**config.mk**
```make
export PLATFORM = ihp-sg13g2
export DESIGN_NAME = alu_rr_sched
export DESIGN_NICKNAME = d
export VERILOG_FILES = /design/src/rtl/alu_pkg.sv /design/src/rtl/rr_arbiter.sv /design/src/rtl/alu_rr_sched.sv
export SDC_FILE = /design/constraint.sdc
export NUM_CORES = 1
export LEC_CHECK = 0
export BUFFER_PORTS_ARGS = -buffer_cell sg13g2_buf_1
export CORE_MARGIN = 35
export CORE_UTILIZATION = 35
export CTS_BUF_LIST = sg13g2_buf_8
export DETAILED_ROUTE_END_ITERATION = 10
export SYNTH_ARGS = -nofsm -noshare
export SYNTH_HDL_FRONTEND = slang
export SYNTH_SLANG_ARGS = --single-unit
```
**constraint.sdc**
```tcl
create_clock -name clk -period 0.9 [get_ports clk]
set_clock_uncertainty 0.1 [all_clocks]
set_input_delay 0.09 -clock clk [delete_from_list [all_inputs] [get_ports clk]]
set_output_delay 0.09 -clock clk [all_outputs]
set_load 0.02 [all_outputs]
```
**src/rtl/alu_pkg.sv**
```systemverilog
// alu_pkg: shared definitions for the alu and its round-robin scheduler.
//   ALU_*          3-bit alu operation codes (110/111 are reserved, alu returns 0)
//   sched_state_e  scheduler FSM states
package alu_pkg;

  localparam logic [2:0] ALU_ADD  = 3'b000;
  localparam logic [2:0] ALU_SUB  = 3'b001;
  localparam logic [2:0] ALU_AND  = 3'b010;
  localparam logic [2:0] ALU_OR   = 3'b011;
  localparam logic [2:0] ALU_XOR  = 3'b100;
  localparam logic [2:0] ALU_XNOR = 3'b101;

  typedef enum logic [1:0] {
    S_IDLE = 2'b00,
    S_EXEC = 2'b01,
    S_RESP = 2'b10
  } sched_state_e;

endpackage

```
**src/rtl/rr_arbiter.sv**
```systemverilog
// rr_arbiter: combinational round-robin pick.
//   req_i          request vector
//   last_grant_i   index granted most recently; search starts just after it
//   grant_o        one-hot grant
//   grant_idx_o    index of the granted requester
//   grant_valid_o  at least one request was present
module rr_arbiter #(
  parameter int unsigned NUM_REQ = 2,
  parameter int unsigned IDX_W   = 1
) (
  input  logic [NUM_REQ-1:0] req_i,
  input  logic [IDX_W-1:0]   last_grant_i,
  output logic [NUM_REQ-1:0] grant_o,
  output logic [IDX_W-1:0]   grant_idx_o,
  output logic               grant_valid_o
);

  logic found;

  // Walk offsets 1..NUM_REQ from last_grant_i; the first requesting slot wins,
  // so last_grant_i itself has the lowest priority.
  always_comb begin
    grant_o     = '0;
    grant_idx_o = '0;
    found       = 1'b0;
    for (int unsigned off = 1; off <= NUM_REQ; off++) begin
      for (int unsigned j = 0; j < NUM_REQ; j++) begin
        if (!found && req_i[j] && (j == (32'(last_grant_i) + off) % NUM_REQ)) begin
          grant_o[j]  = 1'b1;
          grant_idx_o = j[IDX_W-1:0];
          found       = 1'b1;
        end
      end
    end
  end

  assign grant_valid_o = found;

endmodule

```
**src/rtl/alu_rr_sched.sv**
```systemverilog
// alu_rr_sched: shares one external combinational alu between NUM_REQ
// requesters with round-robin arbitration and valid/ready handshakes.
//   clk, rst                        clock, synchronous active-high reset
//   req_valid/req_ready             request handshake (ready one-hot, IDLE only)
//   req_sel/req_a/req_b/req_cin     packed per-requester operation and operands
//   rsp_valid/rsp_ready             response handshake (valid one-hot to grantee)
//   rsp_data/rsp_overflow/rsp_zero  registered alu result and flags
//   alu_input_1/2, alu_sel, alu_cin driven from the operand registers
//   alu_out/alu_overflow/alu_zero   returned by the alu
//   busy                            high outside IDLE
module alu_rr_sched
  import alu_pkg::*;
#(
  parameter int unsigned NUM_REQ    = 2,
  parameter int unsigned DATA_WIDTH = 8
) (
  input  logic                          clk,
  input  logic                          rst,
  input  logic [NUM_REQ-1:0]            req_valid,
  output logic [NUM_REQ-1:0]            req_ready,
  input  logic [3*NUM_REQ-1:0]          req_sel,
  input  logic [DATA_WIDTH*NUM_REQ-1:0] req_a,
  input  logic [DATA_WIDTH*NUM_REQ-1:0] req_b,
  input  logic [NUM_REQ-1:0]            req_cin,
  output logic [NUM_REQ-1:0]            rsp_valid,
  input  logic [NUM_REQ-1:0]            rsp_ready,
  output logic [DATA_WIDTH-1:0]         rsp_data,
  output logic                          rsp_overflow,
  output logic                          rsp_zero,
  output logic [DATA_WIDTH-1:0]         alu_input_1,
  output logic [DATA_WIDTH-1:0]         alu_input_2,
  output logic [2:0]                    alu_sel,
  output logic                          alu_cin,
  input  logic [DATA_WIDTH-1:0]         alu_out,
  input  logic                          alu_overflow,
  input  logic                          alu_zero,
  output logic                          busy
);

  localparam int unsigned IDX_W = (NUM_REQ > 2) ? 2 : 1;

  sched_state_e state_q, state_d;

  logic [IDX_W-1:0]      last_grant_q, last_grant_d;
  logic [IDX_W-1:0]      grant_q, grant_d;
  logic [2:0]            op_sel_q, op_sel_d;
  logic [DATA_WIDTH-1:0] op_a_q, op_a_d;
  logic [DATA_WIDTH-1:0] op_b_q, op_b_d;
  logic                  op_cin_q, op_cin_d;
  logic [DATA_WIDTH-1:0] res_data_q, res_data_d;
  logic                  res_ovf_q, res_ovf_d;
  logic                  res_zero_q, res_zero_d;

  logic [NUM_REQ-1:0]    arb_grant;
  logic [IDX_W-1:0]      arb_idx;
  logic                  arb_valid;

  logic [2:0]            cand_sel;
  logic [DATA_WIDTH-1:0] cand_a;
  logic [DATA_WIDTH-1:0] cand_b;
  logic                  cand_cin;
  logic                  rsp_accept;

  rr_arbiter #(
    .NUM_REQ (NUM_REQ),
    .IDX_W   (IDX_W)
  ) u_arb (
    .req_i         (req_valid),
    .last_grant_i  (last_grant_q),
    .grant_o       (arb_grant),
    .grant_idx_o   (arb_idx),
    .grant_valid_o (arb_valid)
  );

  // Operands of the requester the arbiter currently picks.
  always_comb begin
    cand_sel = '0;
    cand_a   = '0;
    cand_b   = '0;
    cand_cin = 1'b0;
    for (int unsigned i = 0; i < NUM_REQ; i++) begin
      if (arb_idx == i[IDX_W-1:0]) begin
        cand_sel = req_sel[3*i +: 3];
        cand_a   = req_a[DATA_WIDTH*i +: DATA_WIDTH];
        cand_b   = req_b[DATA_WIDTH*i +: DATA_WIDTH];
        cand_cin = req_cin[i];
      end
    end
  end

  // Only the stored grantee's rsp_ready can close the response.
  always_comb begin
    rsp_accept = 1'b0;
    for (int unsigned i = 0; i < NUM_REQ; i++) begin
      if (grant_q == i[IDX_W-1:0]) rsp_accept = rsp_ready[i];
    end
  end

  // FSM: state register
  always_ff @(posedge clk) begin
    if (rst) state_q <= S_IDLE;
    else     state_q <= state_d;
  end

  // FSM: next state
  always_comb begin
    state_d = state_q;
    case (state_q)
      S_IDLE:  if (arb_valid) state_d = S_EXEC;
      S_EXEC:  state_d = S_RESP;
      S_RESP:  if (rsp_accept) state_d = S_IDLE;
      default: state_d = S_IDLE;
    endcase
  end

  // FSM: outputs
  always_comb begin
    req_ready = (state_q == S_IDLE) ? arb_grant : '0;
    rsp_valid = '0;
    for (int unsigned i = 0; i < NUM_REQ; i++) begin
      if (state_q == S_RESP && grant_q == i[IDX_W-1:0]) rsp_valid[i] = 1'b1;
    end
    busy = (state_q != S_IDLE);
  end

  // Datapath next state: operands only load at the accept edge, results only
  // at the EXEC edge, so both stay frozen while the response waits.
  always_comb begin
    last_grant_d = last_grant_q;
    grant_d      = grant_q;
    op_sel_d     = op_sel_q;
    op_a_d       = op_a_q;
    op_b_d       = op_b_q;
    op_cin_d     = op_cin_q;
    res_data_d   = res_data_q;
    res_ovf_d    = res_ovf_q;
    res_zero_d   = res_zero_q;
    case (state_q)
      S_IDLE: begin
        if (arb_valid) begin
          grant_d  = arb_idx;
          op_sel_d = cand_sel;
          op_a_d   = cand_a;
          op_b_d   = cand_b;
          op_cin_d = cand_cin;
        end
      end
      S_EXEC: begin
        res_data_d = alu_out;
        res_ovf_d  = alu_overflow;
        res_zero_d = alu_zero;
      end
      S_RESP: begin
        if (rsp_accept) last_grant_d = grant_q;
      end
      default: ;
    endcase
  end

  always_ff @(posedge clk) begin
    if (rst) begin
      last_grant_q <= IDX_W'(NUM_REQ - 1);
      grant_q      <= '0;
      op_sel_q     <= '0;
      op_a_q       <= '0;
      op_b_q       <= '0;
      op_cin_q     <= 1'b0;
      res_data_q   <= '0;
      res_ovf_q    <= 1'b0;
      res_zero_q   <= 1'b0;
    end else begin
      last_grant_q <= last_grant_d;
      grant_q      <= grant_d;
      op_sel_q     <= op_sel_d;
      op_a_q       <= op_a_d;
      op_b_q       <= op_b_d;
      op_cin_q     <= op_cin_d;
      res_data_q   <= res_data_d;
      res_ovf_q    <= res_ovf_d;
      res_zero_q   <= res_zero_d;
    end
  end

  assign alu_input_1  = op_a_q;
  assign alu_input_2  = op_b_q;
  assign alu_sel      = op_sel_q;
  assign alu_cin      = op_cin_q;
  assign rsp_data     = res_data_q;
  assign rsp_overflow = res_ovf_q;
  assign rsp_zero     = res_zero_q;

endmodule
```
==> impl_metrics.py, run 1 <==
metrics = {
    "status": {
        "status": "finished, violations left",
        "violations": "setup timing",
    },
    "pwr": {
        "seq_power_share_pct": 52.2,
        "power_frac_clock_pct": 27.4,
        "p_int_uw": 3400,
        "swShare_pct": 21.9,
        "vdd_drop_max_mv": 9.55,
        "comb_power_share_pct": 20.4,
        "p_sw_uw": 953,
        "power-per-cell-area_nw_per_um2": 800,
        "power.leakage_uw": 0.273,
    },
    "clock_tree": {
        "root_buffer": "buf_8",
        "cts_tree": "built",
        "cts_sinks": 34,
        "path_clk_slew_ns": 0.03,
        "cts_made_buffers": 9,
        "worstSkewPairLatency_ns": 0.17,
        "clock_path_buffers": 2,
        "h-tree-depth": 3,
    },
    "synth": {
        "yosysTopAreaCellShare_pct": 48.6,
        "yosysTopAreaCell": "dfrbpq_1",
        "synth-seq-cells": 34,
        "seq_area_frac_synth_pct": 48.6,
        "synth_commonest_cells": "a221oi_1, dfrbpq_1, nand2_1, o21ai_1",
        "avgSynthCellArea_um2": 15.9,
        "synthMostInstantiatedCell": "a221oi_1",
        "synth_cells": 216,
        "ys_dominant_reg_cell": "dfrbpq_1",
        "synth_warnings": 1,
        "synth_area_leaders": "dfrbpq_1, a221oi_1, o21ai_1, and2_1, nand2_1",
        "ys_types": 19,
        "syn_area_um2": 3420,
    },
    "setup_path": {
        "critical_path.max_fanout": 4,
        "worstPathArrival_ns": 0.90,
        "startpoint_type": "register",
        "worstSetupPathType": "reg2reg",
        "end_kind": "register",
        "path_cells": "nor2_2 -> buf_2 -> nand2b_2 -> buf_4 -> buf_8 -> a221oi_1",
        "slowest_delay_ns": 0.18,
        "slowest_stage": "dfrbpq_2",
        "worstPathRequired_ns": 0.82,
    },
    "route": {
        "totalWireLength_mm": 10.9,
        "post-route-drc-count": 0,
        "first_iter_violations": 141,
        "metal3_length_mm": 4.47,
        "drt_first_pass_iters": 6,
        "wl_metal4_um": 165,
        "via_count": 2116,
        "routedWlPerCell_um": 26.6,
        "ant_nets": 0,
        "vias_per_cell": 5.16,
        "wl_metal2_mm": 6.25,
    },
    "placement": {
        "gp_congestion": 0.523,
        "port_buffers": 90,
        "hpwl_mm": 8.68,
        "dpl.cell_count": 368,
        "place_area_um2": 4610,
    },
    "global_routing": {
        "antenna_found_initial": 0,
        "grt_pass1_vias": 2243,
        "grt_max_degree": 9,
        "grt_usage_pct": 5.05,
        "grt_remaining_overflow": 0,
        "grt_first_pass_wirelength_mm": 15.7,
    },
    "cells_and_area": {
        "final_cell_count_no_fill": 410,
        "num_antenna_cells": 0,
        "fillCellCount": 535,
        "fin_area_um2": 5450,
        "drive_gt1_share_pct": 19.0,
        "fin_nets": 462,
        "syn2layout_area_growth_pct": 59.1,
    },
    "timing": {
        "relSlewSlack_pct": 91.8,
        "min_period_over_period_pct": 108,
        "drv_fanout": 0,
        "finalWorstSetupSlack_ns": -0.0762,
        "hold_viol": 0,
        "slew_violations": 0,
        "rsz0062_at_grt": "yes",
        "setup_viol": 32,
        "timing.hold.ws_ns": 0.00927,
        "fin_crit_ns": 0.976,
        "tightest_slew_ns": 0.205,
        "fmax_ghz": 1.02,
    },
    "die": {
        "die_h_um": 169,
        "dieArea_um2": 28500,
        "start_util_pct": 36.8,
        "rows": 25,
        "io-pin-count": 91,
        "n_tap_cell": 0,
        "placeableCoreArea_um2": 9300,
        "die_w_um": 169,
    },
    "hold_path": {
        "hp-class": "in2reg",
    },
    "job": {
        "cap_violations": 0,
    },
}
==> cell usage in the layout, fill, tap and decap left out, types with 4 or more instances in the layout <==
| master | Yosys | layout |
|---|---|---|
| a21oi_1 | 13 | 4 |
| a21oi_2 | 0 | 9 |
| a221oi_1 | 40 | 40 |
| and2_1 | 22 | 21 |
| buf_1 | 5 | 116 |
| buf_2 | 13 | 18 |
| buf_4 | 4 | 7 |
| buf_8 | 0 | 22 |
| dfrbpq_1 | 34 | 31 |
| dlygate4sd3_1 | 0 | 14 |
| inv_1 | 22 | 28 |
| nand2_1 | 23 | 12 |
| nand2_2 | 0 | 11 |
| o21ai_1 | 23 | 23 |
| tiehi | 1 | 34 |
==> path summary, 6_finish.rpt <==
check / from / endpoint / slack, ns / cells past startpoint
hold / removal: req_b[2] / alu_input_2[2]$_SDFFE_PP0P_ / 0.009 / 3
hold reg to reg: rsp_data[7]$_SDFFE_PP0P_ / rsp_data[7]$_SDFFE_PP0P_ / 0.19 / 2
setup reg to reg: state_q[1]$_SDFFE_PP0P_ / alu_input_2[5]$_SDFFE_PP0P_ / -0.08 / 6
setup / recovery: state_q[1]$_SDFFE_PP0P_ / alu_input_2[5]$_SDFFE_PP0P_ / -0.08 / 6
==> area by class of cell <==
class | count | area (um2) | share of cell area, %
sequential | 34 | 1670 | 30.7
timing repair buffer | 168 | 1640 | 30.1
multi-input combinational | 135 | 1510 | 27.6
tie | 34 | 247 | 4.53
clock buffer | 9 | 212 | 3.90
inverter | 24 | 138 | 2.53
clock inverter | 6 | 32.7 | 0.599
==> logic make-up after synthesis <==
family / Yosys count / synth area share [%]
AND/OR/NAND/NOR: 58 / 14.1
AO/OA/AOI/OAI: 77 / 26.9
flip-flops: 34 / 48.6
other: 1 / 0.212
buffers and inverters: 46 / 10.1
==> power by group through the flow <==
stage / registers (uW) / logic (uW) / clock network [uW]
finish: 2270 / 888 / 1200
global route: 2280 / 970 / 1290
CTS: 2270 / 891 / 1230
detailed placement: 2290 / 723 / 0
global placement: 2280 / 721 / 0
floorplan: 2360 / 335 / 0
==> metrics by stage <==
step                utilization [%]  setup WS [ns]  power [uW]  setup TNS, ns
floorplan                         -         0.0511        2690              0
global placement               49.6        -0.0730        3000          -1.08
detailed placement             49.6         -0.105        3010          -1.88
CTS                            58.7        -0.0753        4400          -1.62
global route                   58.6         -0.153        4540          -3.41
finish                         58.6        -0.0762        4360          -1.36
==> worst max-delay path, delay by kind of cell (launching register included) <==
family | cells | cell delay [ns]
buffers and inverters | 3 | 0.27
and+or+nand+nor | 2 | 0.13
DFF | 1 | 0.18
AOI/OAI and AO/OA | 1 | 0.15
==> state kept, by name, summed over array words and instances, names as in the netlist, 2 cells and up <==
register and flops:
alu_input_1 8, alu_input_2 8, alu_sel 3, rsp_data 8, state_q 2
==> repair_timing <==
action                                  CTS  global route
hold endpoints to repair                 14             0
pin swaps                                32            12
hold buffers                             14             0
setup buffers                            14             2
endpoints found under the setup margin   36            39
resized for setup                        51             3
==> per-layer routing <==
layer,GRT usage [%],vias up,share of wire (%)
Metal1,-,1151,-
Metal2,13.3,926,57
Metal3,7.49,39,41
Metal4,0,0,1.5
Metal5,0,-,0
No activity file was read; power rests on OpenSTA's default activity.
==> inputs of run 2 (changes only) <==
Settings changed: SETUP_SLACK_MARGIN from default to 0.5.
==> impl_metrics.py, run 2 (synthesis results as in run 1) <==
metrics = {
    "route": {
        "post-route-drc-count": 0,
        "wl_metal4_um": 208,
        "totalWireLength_mm": 11.2,
        "routedWlPerCell_um": 27.9,
        "ant_nets": 0,
        "metal3_length_mm": 4.31,
        "drt_first_pass_iters": 4,
        "vias_per_cell": 5.29,
        "first_iter_violations": 127,
        "via_count": 2127,
        "wl_metal2_mm": 6.71,
    },
    "pwr": {
        "power_frac_clock_pct": 25.7,
        "vdd_drop_max_mv": 4.91,
        "seq_power_share_pct": 50.1,
        "comb_power_share_pct": 24.3,
        "p_sw_uw": 1000,
        "swShare_pct": 21.4,
        "power-per-cell-area_nw_per_um2": 776,
        "power.leakage_uw": 0.266,
        "p_total_uw": 4680,
        "p_int_uw": 3680,
    },
    "setup_path": {
        "crit_family": "buffers and inverters",
        "path_cells": "buf_2 -> nand2_2 -> buf_1 -> buf_1 -> a221oi_1 -> a221oi_1",
        "worstPathArrival_ns": 0.93,
        "crit_path_end": "alu_input_2[6]$_SDFFE_PP0P_",
        "slowest_stage": "dfrbpq_2",
        "cp.depth": 6,
        "slowest_delay_ns": 0.19,
        "startpoint_type": "register",
        "critPathBufInv": 3,
        "worstPathRequired_ns": 0.84,
        "rr_startpoint": "last_grant_q$_SDFFE_PP1P_",
        "worstSetupPathType": "reg2reg",
        "crit_path_start": "last_grant_q$_SDFFE_PP1P_",
        "worst-r2r-setup-slack_ns": -0.09,
        "reg2reg_depth": 6,
        "critical_path.max_fanout": 5,
        "end_kind": "register",
        "worstReg2RegEnd": "alu_input_2[6]$_SDFFE_PP0P_",
    },
    "cells_and_area": {
        "final_common_cell": "buf_1",
        "layout_common_cells": "buf_1, buf_8, a221oi_1",
        "num_antenna_cells": 0,
        "seq_area_um2": 1730,
        "final_cell_count_no_fill": 402,
        "syn2layout_area_growth_pct": 76.0,
        "fin_nets": 453,
        "multi_input_area_um2": 1520,
        "fin_area_um2": 6030,
        "fillCellCount": 465,
        "drive_gt1_share_pct": 36.3,
    },
    "global_routing": {
        "grt_remaining_overflow": 0,
        "grt_first_pass_wirelength_mm": 16.0,
        "grt_usage_pct": 5.16,
        "antenna_found_initial": 0,
        "grt_max_degree": 9,
        "grt_pass1_vias": 2158,
    },
    "clock_tree": {
        "clock_path_buffers": 2,
        "cts_sinks": 34,
        "path_clk_slew_ns": 0.03,
        "worstSkewPairLatency_ns": 0.17,
        "cts_made_buffers": 9,
        "root_buffer": "buf_8",
        "h-tree-depth": 3,
        "cts_tree": "built",
    },
    "timing": {
        "slew_violations": 0,
        "finalWorstSetupSlack_ns": -0.0931,
        "relSlewSlack_pct": 92.4,
        "rsz0062_at_grt": "yes",
        "setup_viol": 37,
        "hold_viol": 8,
        "drv_fanout": 0,
        "fmax_ghz": 1.01,
        "min_period_over_period_pct": 110,
        "tightest_slew_ns": 0.190,
        "fin_crit_ns": 0.993,
        "timing.hold.ws_ns": -0.00750,
        "timing.setup.tns_ns": -1.72,
    },
    "die": {
        "die_h_um": 169,
        "rows": 25,
        "n_tap_cell": 0,
        "die_w_um": 169,
        "placeableCoreArea_um2": 9300,
        "start_util_pct": 36.8,
        "io-pin-count": 91,
        "dieArea_um2": 28500,
    },
    "placement": {
        "dpl.cell_count": 363,
        "hpwl_mm": 8.79,
        "port_buffers": 90,
        "gp_congestion": 0.532,
        "place_area_um2": 4720,
    },
    "job": {
        "cap_violations": 0,
    },
    "hold_path": {
        "hp-class": "in2reg",
    },
    "status": {
        "violations": "hold timing, setup timing",
        "status": "finished, violations left",
    },
}
-- run 2: cell count changes in the layout (fill, tap and decap cells not counted), sizes merged --
cell / change
buf: +5
inv: +1
dlygate4sd3: -14
-- run 2: per-layer routing --
metal	share of wire [%]	vias up	track usage (%)
Metal5	0	-	0
Metal4	1.9	0	0
Metal3	38	48	7.23
Metal2	60	947	14.2
Metal1	-	1132	-
-- run 2: worst min path at each step --
stage,slack [ns],endpoint,startpoint,depth (start not counted)
finish,-0.007,rsp_overflow$_SDFFE_PP0P_,alu_overflow,3
CTS,-0.02,rsp_overflow$_SDFFE_PP0P_,alu_overflow,3
detailed placement,0.16,rsp_overflow$_SDFFE_PP0P_,alu_overflow,3
global placement,0.15,rsp_overflow$_SDFFE_PP0P_,alu_overflow,3
floorplan,0.09,rsp_data[7]$_SDFFE_PP0P_,alu_out[7],2
global route,-0.02,rsp_overflow$_SDFFE_PP0P_,alu_overflow,3
-- run 2: power by group through the flow --
stage / clock network (uW) / logic (uW) / registers (uW)
floorplan: 0 / 385 / 2390
global placement: 0 / 734 / 2310
detailed placement: 0 / 741 / 2320
CTS: 1230 / 1090 / 2340
global route: 1290 / 1220 / 2350
finish: 1200 / 1140 / 2340
-- run 2: layout make-up --
type / count / share of cell area [%]
Clock buffer: 9 / 3.52
Clock inverter: 7 / 0.632
Inverter: 24 / 2.32
Multi-Input combinational cell: 135 / 25.3
Sequential cell: 34 / 28.6
Tie cell: 34 / 4.10
Timing Repair Buffer: 159 / 35.5
-- run 2: what timing repair did --
item                                    in CTS  in global routing
pin swaps                                   10                 10
endpoints found under the setup margin      69                 69
setup buffers                               17                  6
endpoints found under the hold margin       14                  9
resized for setup                          113                 14
-- run 2: worst reg2reg max path, stage delays in order, from the launching register on --
cell	delay [ns]
dfrbpq_2	0.19
buf_2	0.08
nand2_2	0.11
buf_1	0.10
buf_1	0.07
a221oi_1	0.13
a221oi_1	0.09
-- run 2: per-stage QoR --
stage                     utilization [%]  hold slack, ns  setup slack, ns
after floorplan                         -          0.0889           0.0624
after detailed placement             50.8           0.161           -0.121
after global placement               50.8           0.154          -0.0555
final                                64.8        -0.00750          -0.0931
after CTS                            63.0         -0.0232          -0.0818
after global routing                 64.8         -0.0193           -0.149
==> inputs of run 3 (changes only) <==
Settings changed: ABC_AREA from default to 1, SLEW_MARGIN from default to 40.
==> impl_metrics.py, run 3 <==
metrics = {
    "timing": {
        "min_period_over_period_pct": 108,
        "fin_crit_ns": 0.974,
        "relSlewSlack_pct": 93.2,
        "setup_viol": 32,
        "tightest_slew_ns": 0.171,
        "fmax_ghz": 1.03,
        "timing.setup.tns_ns": -1.53,
        "slew_violations": 0,
        "finalWorstSetupSlack_ns": -0.0743,
        "timing.hold.ws_ns": -0.0231,
        "rsz0062_at_grt": "yes",
        "hold_viol": 9,
        "drv_fanout": 0,
    },
    "synth": {
        "synth_warnings": 1,
        "syn_area_um2": 3580,
        "ys_types": 18,
        "seq_area_frac_synth_pct": 46.5,
        "yosysTopAreaCellShare_pct": 46.5,
        "avgSynthCellArea_um2": 15.4,
        "synth_xor_area_share_pct": 0,
        "synth_commonest_cells": "dfrbpq_1, o21ai_1, nor2_1",
        "synthMostInstantiatedCell": "dfrbpq_1",
        "synth_compound_area_share_pct": 11.4,
        "synth-seq-cells": 34,
        "ys_dominant_reg_cell": "dfrbpq_1",
        "synth_cells": 233,
        "synthSimpleGateAreaFrac_pct": 30.5,
        "synth_area_leaders": "dfrbpq_1, o21ai_1, nor2b_2, nand2_2, nand3_1",
        "synth_comb_area_leader": "simple AND/OR/NAND/NOR gates",
        "yosysTopAreaCell": "dfrbpq_1",
        "synthMuxAreaShare_pct": 0,
    },
    "cells_and_area": {
        "fin_nets": 476,
        "syn2layout_area_growth_pct": 69.3,
        "final_common_cell": "buf_1",
        "num_antenna_cells": 0,
        "fin_util_pct": 61.2,
        "layout_common_cells": "buf_1, buf_8, tiehi",
        "drive_gt1_share_pct": 41.4,
    },
    "placement": {
        "hpwl_mm": 8.28,
        "gp_congestion": 0.545,
        "port_buffers": 90,
    },
    "clock_tree": {
        "cts_sinks": 34,
        "root_buffer": "buf_8",
        "cts_tree": "built",
        "worstSkewPairLatency_ns": 0.17,
        "path_clk_slew_ns": 0.03,
        "cts_made_buffers": 9,
        "h-tree-depth": 3,
        "clock_path_buffers": 2,
    },
    "route": {
        "post-route-drc-count": 0,
        "totalWireLength_mm": 10.6,
        "drt_first_pass_iters": 4,
        "via_count": 1943,
        "routedWlPerCell_um": 24.8,
        "vias_per_cell": 4.57,
        "first_iter_violations": 74,
        "ant_nets": 0,
    },
    "die": {
        "die_w_um": 171,
        "rows": 26,
        "n_tap_cell": 0,
        "io-pin-count": 91,
        "placeableCoreArea_um2": 9910,
        "die_h_um": 171,
        "dieArea_um2": 29300,
        "start_util_pct": 36.2,
    },
    "setup_path": {
        "path_cells": "inv_4 -> nand2_2 -> nor2_2 -> buf_2 -> buf_8 -> nand2_2 -> nor2b_2 -> nor2_1",
        "worstReg2RegEnd": "alu_input_2[3]$_SDFFE_PP0P_",
        "reg2reg_depth": 8,
        "crit_path_frequent_cell": "nand2_2",
        "worstPathRequired_ns": 0.85,
        "rr_startpoint": "state_q[0]$_SDFFE_PP0P_",
        "critical_path.max_fanout": 8,
        "crit_path_end": "alu_input_2[3]$_SDFFE_PP0P_",
        "worstPathArrival_ns": 0.93,
        "startpoint_type": "register",
        "end_kind": "register",
        "slowest_stage": "dfrbpq_2",
        "crit_path_start": "state_q[0]$_SDFFE_PP0P_",
        "worst-r2r-setup-slack_ns": -0.07,
        "worstSetupPathType": "reg2reg",
        "slowest_delay_ns": 0.20,
    },
    "global_routing": {
        "grt_usage_pct": 4.88,
        "grt_max_degree": 9,
        "grt_remaining_overflow": 0,
        "grt_first_pass_wirelength_mm": 15.3,
        "antenna_found_initial": 0,
        "grt_pass1_vias": 2119,
    },
    "pwr": {
        "power-per-cell-area_nw_per_um2": 801,
        "vdd_drop_max_mv": 15.1,
        "p_total_uw": 4850,
        "power.leakage_uw": 0.302,
    },
    "job": {
        "cap_violations": 0,
    },
    "hold_path": {
        "hp-class": "in2reg",
    },
    "status": {
        "status": "finished, violations left",
        "violations": "hold timing, setup timing",
    },
}
==> run 3: changes by cell type after synthesis, sizes merged, moves of 3 or more <==
| cell | before | now |
|---|---|---|
| nor2 | 5 | 29 |
| nand3 | 2 | 22 |
| nor2b | 2 | 20 |
| o21ai | 23 | 33 |
| nand2b | 4 | 1 |
| inv | 24 | 19 |
| a221oi | 40 | 0 |
| and2 | 22 | 0 |
| buf | 22 | 16 |
| nand2 | 23 | 46 |
==> run 3: worst min path at each step <==
stage | from | slack [ns] | depth (start not counted) | to
floorplan | rst | 0.04 | 1 | state_q[1]$_SDFFE_PP0P_
global placement | alu_out[4] | 0.15 | 3 | rsp_data[4]$_SDFFE_PP0P_
detailed placement | alu_out[6] | 0.15 | 3 | rsp_data[6]$_SDFFE_PP0P_
CTS | alu_out[6] | -0.03 | 3 | rsp_data[6]$_SDFFE_PP0P_
global route | alu_out[6] | -0.03 | 3 | rsp_data[6]$_SDFFE_PP0P_
finish | alu_out[6] | -0.02 | 3 | rsp_data[6]$_SDFFE_PP0P_
==> run 3: timing repair <==
action                                 CTS  global route
setup endpoints to repair               69            69
endpoints found under the hold margin   12            10
setup buffers                           27             6
resized for setup                      112            11
pin swaps                               12            15
gates cloned                             0             0
==> run 3: power breakdown <==
part	internal (uW)	total, uW	switching (uW)
clock	756	1210	452
combinational	740	1270	528
sequential	2290	2380	88.2
==> run 3: kinds of logic (layout without fill, tap and decap cells) <==
| kind of cell | Yosys count | after routing |
|---|---|---|
| AND/OR/NAND/NOR | 118 | 118 |
| AO/OA/AOI/OAI | 45 | 45 |
| buffers and inverters | 35 | 194 |
| flip-flops | 34 | 34 |
| other | 1 | 34 |
==> run 3: cell type report <==
cell class / count / area (um2)
Sequential cell: 34 / 1730
Multi-Input combinational cell: 163 / 1560
Inverter: 19 / 143
Tie cell: 34 / 247
Clock inverter: 7 / 38.1
Timing Repair Buffer: 159 / 2140
Fill cell: 533 / 3840
Clock buffer: 9 / 212
==> run 3: metrics by stage <==
step                instances  hold slack, ns  setup WS, ns  instance area [um2]
floorplan                 266          0.0427       -0.0695                 3890
global placement          376           0.149       -0.0398                 4720
detailed placement        376           0.154       -0.0646                 4720
CTS                       419         -0.0330       -0.0695                 5950
global route              425         -0.0284        -0.140                 6060
finish                    425         -0.0231       -0.0743                 6060
==> run 3: critical path: cells and delay by family, from the launching register on <==
kind / cells / cell delay, ns
AND/OR/NAND/NOR: 5 / 0.29
buffers and inverters: 3 / 0.25
flip-flops: 1 / 0.20
==> run 3: metal layers <==
metal | wire (um) | global-route usage (%)
Metal2 | 6080 | 12.6
Metal3 | 4350 | 7.45
Metal4 | 135 | 0
Metal5 | 0 | 0
